<file path="config.mk">
export PLATFORM = ihp-sg13g2
export DESIGN_NAME = vending_machine_multi
export DESIGN_NICKNAME = d
export VERILOG_FILES = /design/src/rtl/vending_machine_multi.sv
export SDC_FILE = /design/constraint.sdc
export NUM_CORES = 1
export LEC_CHECK = 0
export BUFFER_PORTS_ARGS = -buffer_cell sg13g2_buf_2
export CORE_ASPECT_RATIO = 0.5
export CORE_MARGIN = 20
export CORE_UTILIZATION = 59
export DETAILED_ROUTE_END_ITERATION = 7
export GPL_TIMING_DRIVEN = 1
export PLACE_DENSITY_LB_ADDON = 0.12
export SYNTH_ARGS = -nofsm -noshare
export SYNTH_HDL_FRONTEND = slang
export SYNTH_SLANG_ARGS = --single-unit
</file>
<file path="constraint.sdc">
create_clock -name clk -period 2.5 [get_ports clk]
set_clock_uncertainty 0.2 [all_clocks]
set_input_delay 0.125 -clock clk [delete_from_list [all_inputs] [get_ports clk]]
set_output_delay 0.125 -clock clk [all_outputs]
set_load 0.02 [all_outputs]
</file>
<file path="src/rtl/vending_machine_multi.sv">
// Multi-product vending machine: coin credit accumulation, per-item stock,
// one-cycle vend/change pulses. All outputs come straight from flops.
module vending_machine_multi #(
    parameter int NUM_ITEMS  = 4,
    parameter int CREDIT_W   = 8,
    parameter int STOCK_W    = 4,
    parameter int INIT_STOCK = 3,
    parameter logic [NUM_ITEMS*CREDIT_W-1:0] PRICES =
        {CREDIT_W'(25), CREDIT_W'(20), CREDIT_W'(15), CREDIT_W'(10)},
    parameter logic [4*CREDIT_W-1:0] COIN_VALS =
        {CREDIT_W'(50), CREDIT_W'(25), CREDIT_W'(10), CREDIT_W'(5)},
    parameter int MAX_CREDIT = 100,
    localparam int IW = (NUM_ITEMS > 1) ? $clog2(NUM_ITEMS) : 1
) (
    input  logic                 clk,
    input  logic                 rst,
    input  logic                 coin_valid,
    input  logic [1:0]           coin_sel,
    input  logic                 sel_valid,
    input  logic [IW-1:0]        sel_item,
    input  logic                 cancel,
    input  logic                 restock,
    output logic                 vend_valid,
    output logic [IW-1:0]        vend_item,
    output logic                 change_valid,
    output logic [CREDIT_W-1:0]  change_amt,
    output logic                 coin_reject,
    output logic                 sel_err,
    output logic [CREDIT_W-1:0]  credit,
    output logic [NUM_ITEMS-1:0] sold_out,
    output logic                 busy
);

    typedef enum logic [1:0] {
        IDLE   = 2'd0,
        CREDIT = 2'd1,
        VEND   = 2'd2,
        CHANGE = 2'd3
    } state_t;

    state_t                            state_q, state_d;
    logic [CREDIT_W-1:0]               credit_q, credit_d;
    logic [NUM_ITEMS-1:0][STOCK_W-1:0] stock_q, stock_d;
    logic                              vend_valid_q, vend_valid_d;
    logic [IW-1:0]                     vend_item_q, vend_item_d;
    logic                              change_valid_q, change_valid_d;
    logic [CREDIT_W-1:0]               change_amt_q, change_amt_d;
    logic                              coin_reject_q, coin_reject_d;
    logic                              sel_err_q, sel_err_d;
    logic [NUM_ITEMS-1:0]              sold_out_q, sold_out_d;
    logic                              busy_q, busy_d;

    logic                              sel_hit;
    logic [CREDIT_W-1:0]               sel_price;
    logic [STOCK_W-1:0]                sel_stock;
    logic                              sel_ok;
    logic [CREDIT_W-1:0]               coin_val;
    logic [CREDIT_W:0]                 coin_sum;
    logic                              coin_ok;

    // Item lookup by compare loop so a non-power-of-two NUM_ITEMS never
    // indexes past the price vector or the stock array.
    always_comb begin
        sel_hit   = 1'b0;
        sel_price = '0;
        sel_stock = '0;
        for (int k = 0; k < NUM_ITEMS; k++) begin
            if (sel_item == IW'(k)) begin
                sel_hit   = 1'b1;
                sel_price = PRICES[k*CREDIT_W +: CREDIT_W];
                sel_stock = stock_q[k];
            end
        end
    end

    always_comb begin
        coin_val = COIN_VALS[coin_sel*CREDIT_W +: CREDIT_W];
        coin_sum = {1'b0, credit_q} + {1'b0, coin_val};
        coin_ok  = (coin_sum <= (CREDIT_W+1)'(MAX_CREDIT));
        sel_ok   = (state_q == CREDIT) && sel_hit && (sel_stock != '0) &&
                   (credit_q >= sel_price);
    end

    always_comb begin
        state_d        = state_q;
        credit_d       = credit_q;
        stock_d        = stock_q;
        vend_valid_d   = 1'b0;
        vend_item_d    = '0;
        change_valid_d = 1'b0;
        change_amt_d   = '0;
        coin_reject_d  = 1'b0;
        sel_err_d      = 1'b0;

        case (state_q)
            IDLE, CREDIT: begin
                if (cancel && (state_q == CREDIT)) begin
                    change_valid_d = 1'b1;
                    change_amt_d   = credit_q;
                    credit_d       = '0;
                    state_d        = IDLE;
                    coin_reject_d  = coin_valid;
                end else if (sel_valid && sel_ok) begin
                    credit_d      = credit_q - sel_price;
                    vend_valid_d  = 1'b1;
                    vend_item_d   = sel_item;
                    state_d       = VEND;
                    coin_reject_d = coin_valid;
                    for (int k = 0; k < NUM_ITEMS; k++) begin
                        if (sel_item == IW'(k)) begin
                            stock_d[k] = stock_q[k] - STOCK_W'(1);
                        end
                    end
                end else begin
                    // A refused selection does not block a coin in the same cycle.
                    sel_err_d = sel_valid;
                    if (coin_valid) begin
                        if (coin_ok) begin
                            credit_d = coin_sum[CREDIT_W-1:0];
                            state_d  = CREDIT;
                        end else begin
                            coin_reject_d = 1'b1;
                        end
                    end
                    if (restock && (state_q == IDLE)) begin
                        for (int k = 0; k < NUM_ITEMS; k++) begin
                            stock_d[k] = STOCK_W'(INIT_STOCK);
                        end
                    end
                end
            end
            VEND: begin
                coin_reject_d = coin_valid;
                if (credit_q != '0) begin
                    change_valid_d = 1'b1;
                    change_amt_d   = credit_q;
                    credit_d       = '0;
                    state_d        = CHANGE;
                end else begin
                    state_d = IDLE;
                end
            end
            CHANGE: begin
                coin_reject_d = coin_valid;
                state_d       = IDLE;
            end
            default: state_d = IDLE;
        endcase

        for (int k = 0; k < NUM_ITEMS; k++) begin
            sold_out_d[k] = (stock_d[k] == '0);
        end
        busy_d = (state_d == VEND) || (state_d == CHANGE);
    end

    always_ff @(posedge clk) begin
        if (!rst) begin
            state_q        <= IDLE;
            credit_q       <= '0;
            for (int k = 0; k < NUM_ITEMS; k++) begin
                stock_q[k]    <= STOCK_W'(INIT_STOCK);
                sold_out_q[k] <= (INIT_STOCK == 0);
            end
            vend_valid_q   <= 1'b0;
            vend_item_q    <= '0;
            change_valid_q <= 1'b0;
            change_amt_q   <= '0;
            coin_reject_q  <= 1'b0;
            sel_err_q      <= 1'b0;
            busy_q         <= 1'b0;
        end else begin
            state_q        <= state_d;
            credit_q       <= credit_d;
            stock_q        <= stock_d;
            sold_out_q     <= sold_out_d;
            vend_valid_q   <= vend_valid_d;
            vend_item_q    <= vend_item_d;
            change_valid_q <= change_valid_d;
            change_amt_q   <= change_amt_d;
            coin_reject_q  <= coin_reject_d;
            sel_err_q      <= sel_err_d;
            busy_q         <= busy_d;
        end
    end

    assign vend_valid   = vend_valid_q;
    assign vend_item    = vend_item_q;
    assign change_valid = change_valid_q;
    assign change_amt   = change_amt_q;
    assign coin_reject  = coin_reject_q;
    assign sel_err      = sel_err_q;
    assign credit       = credit_q;
    assign sold_out     = sold_out_q;
    assign busy         = busy_q;

endmodule

</file>
==> metrics.txt, run 1 <==
Final HPWL DP 8080 um; initial antenna violation count 0; RR Startpoint credit[2]; Fillers approximately 390; overall power between 1.5 and 2 mW; Synth area leaders dfrbpq_1 42%, a21oi_1 5.9%, o21ai_1 5.2%; CORE AREA 0.00793 mm^2; clk root buf buf_4; largest net degree at the start of global routing 9; Yosys top cell by area dfrbpq_1; critical path fanouts, max 8; post-synthesis instance total about 340; minimum clock period 2.27 ns; Ys Warns 1; Startpoint Class flop; GRT Residual Overflow 0; share of layout cells above drive strength 1 11.5%; RSZ-0062 raised after global routing false; Synth cell types 33; via/cell ratio ~6; Total GRT Usage around 8.0%; hold path endpoint sold_out[0]; first-pass GRT wire length between 15000 and 20000 um; row cnt 16; initial core utilization 64.1%; CTS Buf Count 9; PwrDens ~290 mW/mm^2; Max Slew Vio Count 0; DRT iter0 DRCs 219; DRC viols 0; setup bufs post-CTS 0; TAP cells 0; worst min-delay path startpoint stock_q[3]; Yosys reg bits 44; setup TNS 0 ns; max-fanout violation count 0; worst skew pair latency approximately 0.24 ns; final instance area between 0.005 and 0.006 mm^2; FF-to-FF End stock_q[14]; Mapped Area about 0.0051 mm^2; vias in the first global route about 2600; drt wl/cell 22.7 um; category of the most critical setup path flop to flop; Relative slew margins a little under nine tenths; clk buf depth 2; ys flop type dfrbpq_1; post-layout instance count excluding filler cells approximately 450; Detail Route Antenna Nets 0; type of the most critical hold path flop to flop; H-tree depth 3; outcome completed; final estimated routing congestion in global placement ~0.48; sequential area share after synthesis between 40% and 50%; 1st-pass router iterations 4; Port Buffers 36; most frequent cell after synthesis dfrbpq_1; DR vias approximately 2700; die area 0.0181 mm^2; crit path capture type flop; TritonCTS clock tree built; crit path DAT between 2 and 2.5 ns; area added between synthesis and finish 17.2%; placed insts ~430; Worst-Margin Slew 0.363 ns; Top Ports 37; CP required roughly 2.4 ns; Max VDD drop approximately 7500 uV; hold_ws ~0.075 ns; Synth top area share 42.4%; P_leak 148 nW; highest clock rate 0.441 GHz; depth of the most critical reg-to-reg path 11; Hold Vio Cnt, Final 0; flop2flop setup slack around 0.23 ns; Hold Path Stages 1; DIE HEIGHT 106 um; clk slew on worst S/H paths 0.05 ns; Die Wd 171 um; max_cap viols 0; nets@finish between 400 and 500; final setup vio count 0; Sink Count 44; Final Cycle Share just over 90%; Detailed Route WL just over 10000 um; synthesized area per cell around 15 um^2; antenna cells 0; dpl cell area around 0.0057 mm^2; commonest cells in the netlist 44 x dfrbpq_1, 34 x nand2_1, 33 x a21oi_1, 29 x o21ai_1, 27 x nor2_1
## worst max-delay path: stages, from the launching register on
cell and delay [ns]:
dfrbpq_1 0.23, buf_1 0.13, buf_1 0.17, nor2b_1 0.17, a21oi_1 0.10, a21oi_2 0.15
o21ai_1 0.17, nor4_1 0.28, nand2b_1 0.17, nor2_1 0.13, mux2_1 0.18, nor2_1 0.05
## power by group
group | switching, mW | internal, mW
Sequential | 0.0327 | 0.984
Combinational | 0.263 | 0.158
Clock | 0.163 | 0.137
Total | 0.459 | 1.28
## per-stage QoR
| step | setup WS [ns] | utilization [%] |
|---|---|---|
| 2_1_floorplan | 0.544 | - |
| 3_3_place_gp | 0.285 | 71.5 |
| 3_5_place_dp | 0.204 | 71.5 |
| 4_1_cts | 0.170 | 74.8 |
| 5_1_grt | 0.0663 | 75.2 |
| 6_report | 0.235 | 75.2 |
## how the worst max path moves through the flow
stage / start / endpoint / slack [ns] / cells past startpoint
floorplan: credit[2] / credit[5] / 0.54 / 12
global placement: credit[3] / stock_q[14] / 0.28 / 10
detailed placement: credit[2] / stock_q[14] / 0.20 / 11
CTS: credit[2] / stock_q[14] / 0.17 / 11
global route: credit[2] / sold_out[0] / 0.07 / 11
finish: credit[2] / stock_q[14] / 0.23 / 11
## final cells by class
cell class	count	area [um^2]	area share [%]
multi-input combinational	258	2550	42.7
sequential	44	2160	36.2
timing repair buffer	78	704	11.8
tie	44	319	5.36
clock buffer	9	131	2.19
inverter	15	81.6	1.37
clock inverter	4	21.8	0.365
## per-layer routing
metal / track usage, % / share of wire, % / wire, um / vias up
Metal2: 20.7 / 52 / 5300 / 1188
Metal1: - / - / - / 1390
Metal3: 12.1 / 42 / 4330 / 123
Metal5: 0 / 0 / 0 / -
Metal4: 0.363 / 6.4 / 655 / 0
## state kept, by name, indices dropped and copies added (netlist names)
register	count
busy	1
change_amt	8
change_valid	1
coin_reject	1
credit	8
sel_err	1
sold_out	4
state_q	1
stock_q	16
vend_item	2
vend_valid	1
## logic make-up after synthesis
| kind of cell | Yosys count | synth area share (%) |
|---|---|---|
| and+or+nand+nor | 163 | 29.3 |
| AOI/OAI and AO/OA | 84 | 16.5 |
| DFF | 44 | 42.4 |
| buffers and inverters | 39 | 7.64 |
| muxes | 6 | 2.53 |
| xor gates and xnor gates | 5 | 1.43 |
| other | 1 | 0.143 |
## layout by cell type (no fill, tap or decap), drive strengths merged, types with 6 or more instances in the layout
master / n
buf: 79
dfrbpq: 44
tiehi: 44
nand2: 34
a21oi: 33
o21ai: 29
nor2: 27
nor3: 21
inv: 19
nand2b: 14
nor2b: 12
and2: 11
nor4: 10
a21o: 9
dlygate4sd3: 8
nand3b: 7
a22oi: 7
nand3: 7
or3: 6
a221oi: 6
## what timing repair did
action | in CTS | in global routing
gates resized for setup | 0 | 2
hold buffers | 7 | 1
endpoints found under the hold margin | 11 | 1
setup endpoints to repair | 0 | 4
Note: power is estimated with default switching activity, not from simulation.
==> run 2: changes to the inputs <==
==> constraint.sdc (replaced) <==
create_clock -name clk -period 2.5 [get_ports clk]
set_clock_uncertainty 0.2 [all_clocks]
set_input_delay 0.375 -clock clk [delete_from_list [all_inputs] [get_ports clk]]
set_output_delay 0.375 -clock clk [all_outputs]
set_load 0.02 [all_outputs]
==> metrics.txt, run 2 (synthesis results as in run 1) <==
initial antenna violation count 0 (unchanged); nets@finish 450 (-2.2%); crit path capture type flop; DR vias 2700 (-0.037%); largest net degree at the start of global routing 9 (unchanged); NetSw 0.450 mW (-2.0%); initial core utilization 64.1% (unchanged); antenna cells 0 (unchanged); clk root buf buf_4; Relative slew margins 86.6% (+1.1 points); DRT Metal2 WL 5390 um (+1.8%); post-CTS sizing 0 (unchanged); via/cell ratio 6.11 (+2.2%); dpl cell area 0.00565 mm^2 (-0.22%); first-pass GRT wire length 16700 um (+1.5%); worst skew pair latency 0.23 ns (about the same); Clk pwr share 17.2% (about the same); share of layout cells above drive strength 1 11.5% (+0.034 points); Setup WS post-layout 0.227 ns (-0.00840 ns); TritonCTS clock tree built; most frequent cells in the layout 44 x dfrbpq_1, 44 x tiehi, 37 x buf_2; CTS Buf Count 9 (unchanged); DRT iter0 DRCs 170 (-22%); Top reg by flops stock_q; RSZ-0062 raised after global routing false; CORE AREA 0.00793 mm^2 (unchanged); Sink Count 44 (unchanged); crit path DAT 2.19 ns (+0.02 ns); Pint 1.27 mW (-0.59%); final estimated routing congestion in global placement 0.496 (+4.2%); clk slew on worst S/H paths 0.05 ns (about the same); Hold Vio Cnt, Final 0 (unchanged); setup TNS 0 ns (unchanged); clk buf depth 2 (unchanged); P_leak 156 nW (+5.4%); max-fanout violation count 0 (unchanged); Metal4 Wirelength 528 um (-19%); category of the most critical setup path flop to flop; CP required 2.42 ns (about the same); final setup vio count 0 (unchanged); Die Wd 171 um (unchanged); Hold-fix buffers, CTS 0 (-7); highest clock rate 0.440 GHz (-0.37%); critical path fanouts, max 7 (-1); Total GRT Usage 8.10% (+0.11 points); PwrDens 297 mW/mm^2 (+1.7%); minimum clock period 2.27 ns (+0.00840 ns); H-tree depth 3 (unchanged); outcome completed; row cnt 16 (unchanged); final instance area 0.00580 mm^2 (-2.6%); Comb pwr share 23.6% (-0.6 points); Switching Fraction 26.1% (-0.27 points); 1st-pass router iterations 4 (unchanged); Detailed Route WL 10300 um (+0.17%); Seq pwr share 59.2% (+0.7 points); Fillers 395 (+2.1%); DIE HEIGHT 106 um (unchanged); Top Ports 37 (unchanged); vias in the first global route 2655 (+1.4%); Startpoint Class flop; Max Slew Vio Count 0 (unchanged); DRC viols 0 (unchanged); Largest register FFs 16 (unchanged); Worst-Margin Slew 0.336 ns (-0.0273 ns); setup bufs post-CTS 0 (unchanged); pre-CTS WS 0.172 ns (-0.0326 ns); overall power 1.72 mW (-0.95%); Max VDD drop 3210 uV (-57%); max_cap viols 0 (unchanged); Final Cycle Share 90.9% (+0.34 points); Metal3 WL 4370 um (+0.97%); Port Buffers 36 (unchanged); area added between synthesis and finish 14.1%; type of the most critical hold path flop to flop; TAP cells 0 (unchanged); die area 0.0181 mm^2 (unchanged); drt wl/cell 23.3 um (+2.4%); Detail Route Antenna Nets 0 (unchanged); Final HPWL DP 8160 um (+0.91%); GRT Residual Overflow 0 (unchanged)
run 2: critical path, cell delays in order (launching register included):
cell	delay, ns
dfrbpq_1	0.27
buf_1	0.19
a22oi_1	0.10
nand2b_1	0.10
a221oi_1	0.28
xnor2_1	0.19
a21oi_1	0.08
a221oi_1	0.21
o21ai_1	0.21
buf_1	0.14
o21ai_1	0.12
a21oi_1	0.07
run 2: final cells by class:
class	instances	area, um^2	share of cell area [%]
inverters	15	81.6	1.41
clock buffers	9	131	2.25
clock inverters	4	21.8	0.375
tie cells	44	319	5.50
flip-flops and latches	44	2160	37.1
repair buffers	68	561	9.66
multi-input cells	258	2530	43.7
run 2: per-layer routing:
metal	up-vias	global-route usage, %	part of all wire (%)
Metal2	1200	21.3	52
Metal5	-	0	0.049
Metal4	2	0.130	5.1
Metal1	1381	-	-
Metal3	117	12.2	42
run 2: final timing paths:
kind | start | cells past startpoint | slack, ns | endpoint
max | credit[3] | 11 | 0.23 | credit[3]
min | stock_q[3] | 1 | 0.09 | sold_out[0]
max reg2reg | credit[3] | 11 | 0.23 | credit[3]
min reg2reg | stock_q[3] | 1 | 0.09 | sold_out[0]
run 2: power groups by stage:
stage / combinational [mW] / clock [mW] / sequential (mW)
floorplan: 0.304 / 0 / 1.03
global placement: 0.388 / 0 / 1.03
detailed placement: 0.398 / 0 / 1.03
CTS: 0.400 / 0.305 / 1.02
global route: 0.449 / 0.336 / 1.02
finish: 0.407 / 0.296 / 1.02
run 2: through the flow:
step | utilization (%) | cells | hold slack, ns
final | 73.2 | 442 | 0.0908
after global routing | 73.2 | 442 | 0.0828
after CTS | 73.2 | 442 | 0.0887
after detailed placement | 71.3 | 429 | 0.0764
after global placement | 71.3 | 429 | 0.0625
after floorplan | - | 385 | 0.0482
==> run 3: changes to the inputs <==
--- a/config.mk
+++ b/config.mk
@@ -6,9 +6,9 @@
 export NUM_CORES = 1
 export LEC_CHECK = 0
 export BUFFER_PORTS_ARGS = -buffer_cell sg13g2_buf_2
-export CORE_ASPECT_RATIO = 0.5
+export CORE_ASPECT_RATIO = 1.1
 export CORE_MARGIN = 20
-export CORE_UTILIZATION = 59
+export CORE_UTILIZATION = 53
 export DETAILED_ROUTE_END_ITERATION = 7
 export GPL_TIMING_DRIVEN = 1
 export PLACE_DENSITY_LB_ADDON = 0.12
==> constraint.sdc (replaced) <==
create_clock -name clk -period 1.9 [get_ports clk]
set_clock_uncertainty 0.2 [all_clocks]
set_input_delay 0.285 -clock clk [delete_from_list [all_inputs] [get_ports clk]]
set_output_delay 0.285 -clock clk [all_outputs]
set_load 0.02 [all_outputs]
==> metrics.txt, run 3 (synthesis results as in run 1) <==
outcome complete, but fails checks; violated checks negative setup slack; largest net degree at the start of global routing 9 (unchanged); first-pass GRT wire length 16300 um (-2.5%); CTS Buf Count 9 (unchanged); Relative slew margins 91.1% (+4.5 points); CORE AREA 0.00915 mm^2 (+15%); Hold-fix buffers, CTS 0 (unchanged); category of the most critical setup path flop to flop; Final Cycle Share 102% (+11 points); Total GRT Usage 7.66% (-0.44 points); slowest stage cell, crit path a221oi_1; initial core utilization 55.6% (-8.6 points); drt wl/cell 20.3 um (-13%); DRC viols 0 (unchanged); DRT iter0 DRCs 190 (+12%); Top reg by flops stock_q; H-tree depth 3 (unchanged); NetSw 0.639 mW (+42%); GRT Residual Overflow 0 (unchanged); initial antenna violation count 0 (unchanged); Detail Route Antenna Nets 0 (unchanged); hold_ws 0.0264 ns (-0.0644 ns); Max VDD drop 4110 uV (+28%); share of layout cells above drive strength 1 18.6% (+7.0 points); highest clock rate 0.517 GHz (+18%); antenna cells 0 (unchanged); TAP cells 0 (unchanged); Sink Count 44 (unchanged); DR vias 2936 (+8.7%); final instance area 0.00666 mm^2 (+15%); critical path fanouts, max 6 (-1); nets@finish 530 (+18%); post-layout instance count excluding filler cells 522 (+18%); Final HPWL DP 8110 um (-0.54%); Top Ports 37 (unchanged); clk buf depth 2 (unchanged); Detailed Route WL 10600 um (+2.8%); Clk pwr share 16.0% (-1.2 points); Hold Vio Cnt, Final 0 (unchanged); minimum clock period 1.93 ns (-0.340 ns); Switching Fraction 26.2% (+0.075 points); kind of cell adding the most delay to the critical path simple AND/OR/NAND/NOR gates; PwrDens 366 mW/mm^2 (+23%); DIE HEIGHT 143 um (+35%); Max Slew Vio Count 0 (unchanged); 1st-pass router iterations 4 (unchanged); final estimated routing congestion in global placement 0.478 (-3.6%); clk slew on worst S/H paths 0.05 ns (about the same); Startpoint Class flop; crit path DAT 1.82 ns (-0.37 ns); vias in the first global route 2660 (+0.19%); Largest register FFs 16 (unchanged); Port Buffers 36 (unchanged); commonest non-fill, non-tap cell in the layout buf_1; P_leak 189 nW (+22%); crit path capture type flop; placed insts 481 (+12%); clk root buf buf_4; dpl cell area 0.00610 mm^2 (+8.0%); die area 0.0190 mm^2 (+5.2%); CP required 1.79 ns (-0.63 ns); crit-path cells buf_8 > or3_1 > a221oi_1 > a21oi_2 > o21ai_1 > nand2b_2 > nor3_2 > buf_2 > nand2b_1 > buf_1 > nand3_1 > nor4_1; type of the most critical hold path primary input to flop; area added between synthesis and finish 31.0%; Setup WS post-layout -0.0333 ns (-0.260 ns); TritonCTS clock tree built; max_cap viols 0 (unchanged); RSZ-0062 raised after global routing true; setup TNS -0.0772 ns (-0.0772 ns); Worst-Margin Slew 0.222 ns (-0.113 ns); row cnt 26 (+10); Pint 1.80 mW (+42%); via/cell ratio 5.62 (-7.9%); overall power 2.44 mW (+42%); Comb pwr share 28.9% (+5.3 points); max-fanout violation count 0 (unchanged); most frequent cells in the layout 90 x buf_1, 48 x buf_2, 44 x tiehi; critical path's largest stage delay 0.23 ns (-0.05 ns); critical path buffer and inverter count 3 (+1); worst skew pair latency 0.23 ns (about the same); Die Wd 133 um (-22%); Seq pwr share 55.1% (-4.1 points); final setup vio count 6 (+6)
## run 3: changes by cell type in the layout (fill, tap and decap cells not counted), sizes merged
| cell | previous run | this run |
|---|---|---|
| buf | 77 | 157 |
## run 3: power groups by stage
stage	clock network [mW]	registers (mW)	logic [mW]
floorplan	0	1.36	0.404
global placement	0	1.35	0.582
detailed placement	0	1.36	0.594
CTS	0.403	1.34	0.627
global route	0.439	1.35	0.769
finish	0.390	1.34	0.706
## run 3: layer usage
metal	GRT usage, %	vias up	routed length, um
Metal3	10.1	104	3960
Metal4	0.102	0	582
Metal1	-	1539	-
Metal2	22.1	1293	6040
Metal5	0	-	0
## run 3: final cells by class
type	count	area (um^2)
Clock inverter	4	21.8
Clock buffer	9	131
Sequential cell	44	2160
Inverter	15	83.5
Tie cell	44	319
Fill cell	447	2490
Timing Repair Buffer	148	1310
Multi-Input combinational cell	258	2640
## run 3: through the flow
stage / util [%] / setup WS (ns)
5_1_grt: 72.8 / -0.147
4_1_cts: 69.6 / -0.00978
2_1_floorplan: - / -0.0316
6_report: 72.8 / -0.0333
3_5_place_dp: 66.7 / -0.145
3_3_place_gp: 66.7 / -0.0886
## run 3: what timing repair did
action | CTS | global route
setup buffers | 10 | 19
hold endpoints to repair | 0 | 0
gates resized for setup | 12 | 29
pin swaps | 6 | 28
setup endpoints to repair | 16 | 26
## run 3: final timing paths
path | endpoint | start | slack, ns | depth (start not counted)
worst max-delay path | sold_out[0] | credit[2] | -0.03 | 12
worst min-delay path | sel_err | sel_valid | 0.03 | 2
worst max register to register | sold_out[0] | credit[2] | -0.03 | 12
worst min register to register | sold_out[1] | stock_q[7] | 0.09 | 1
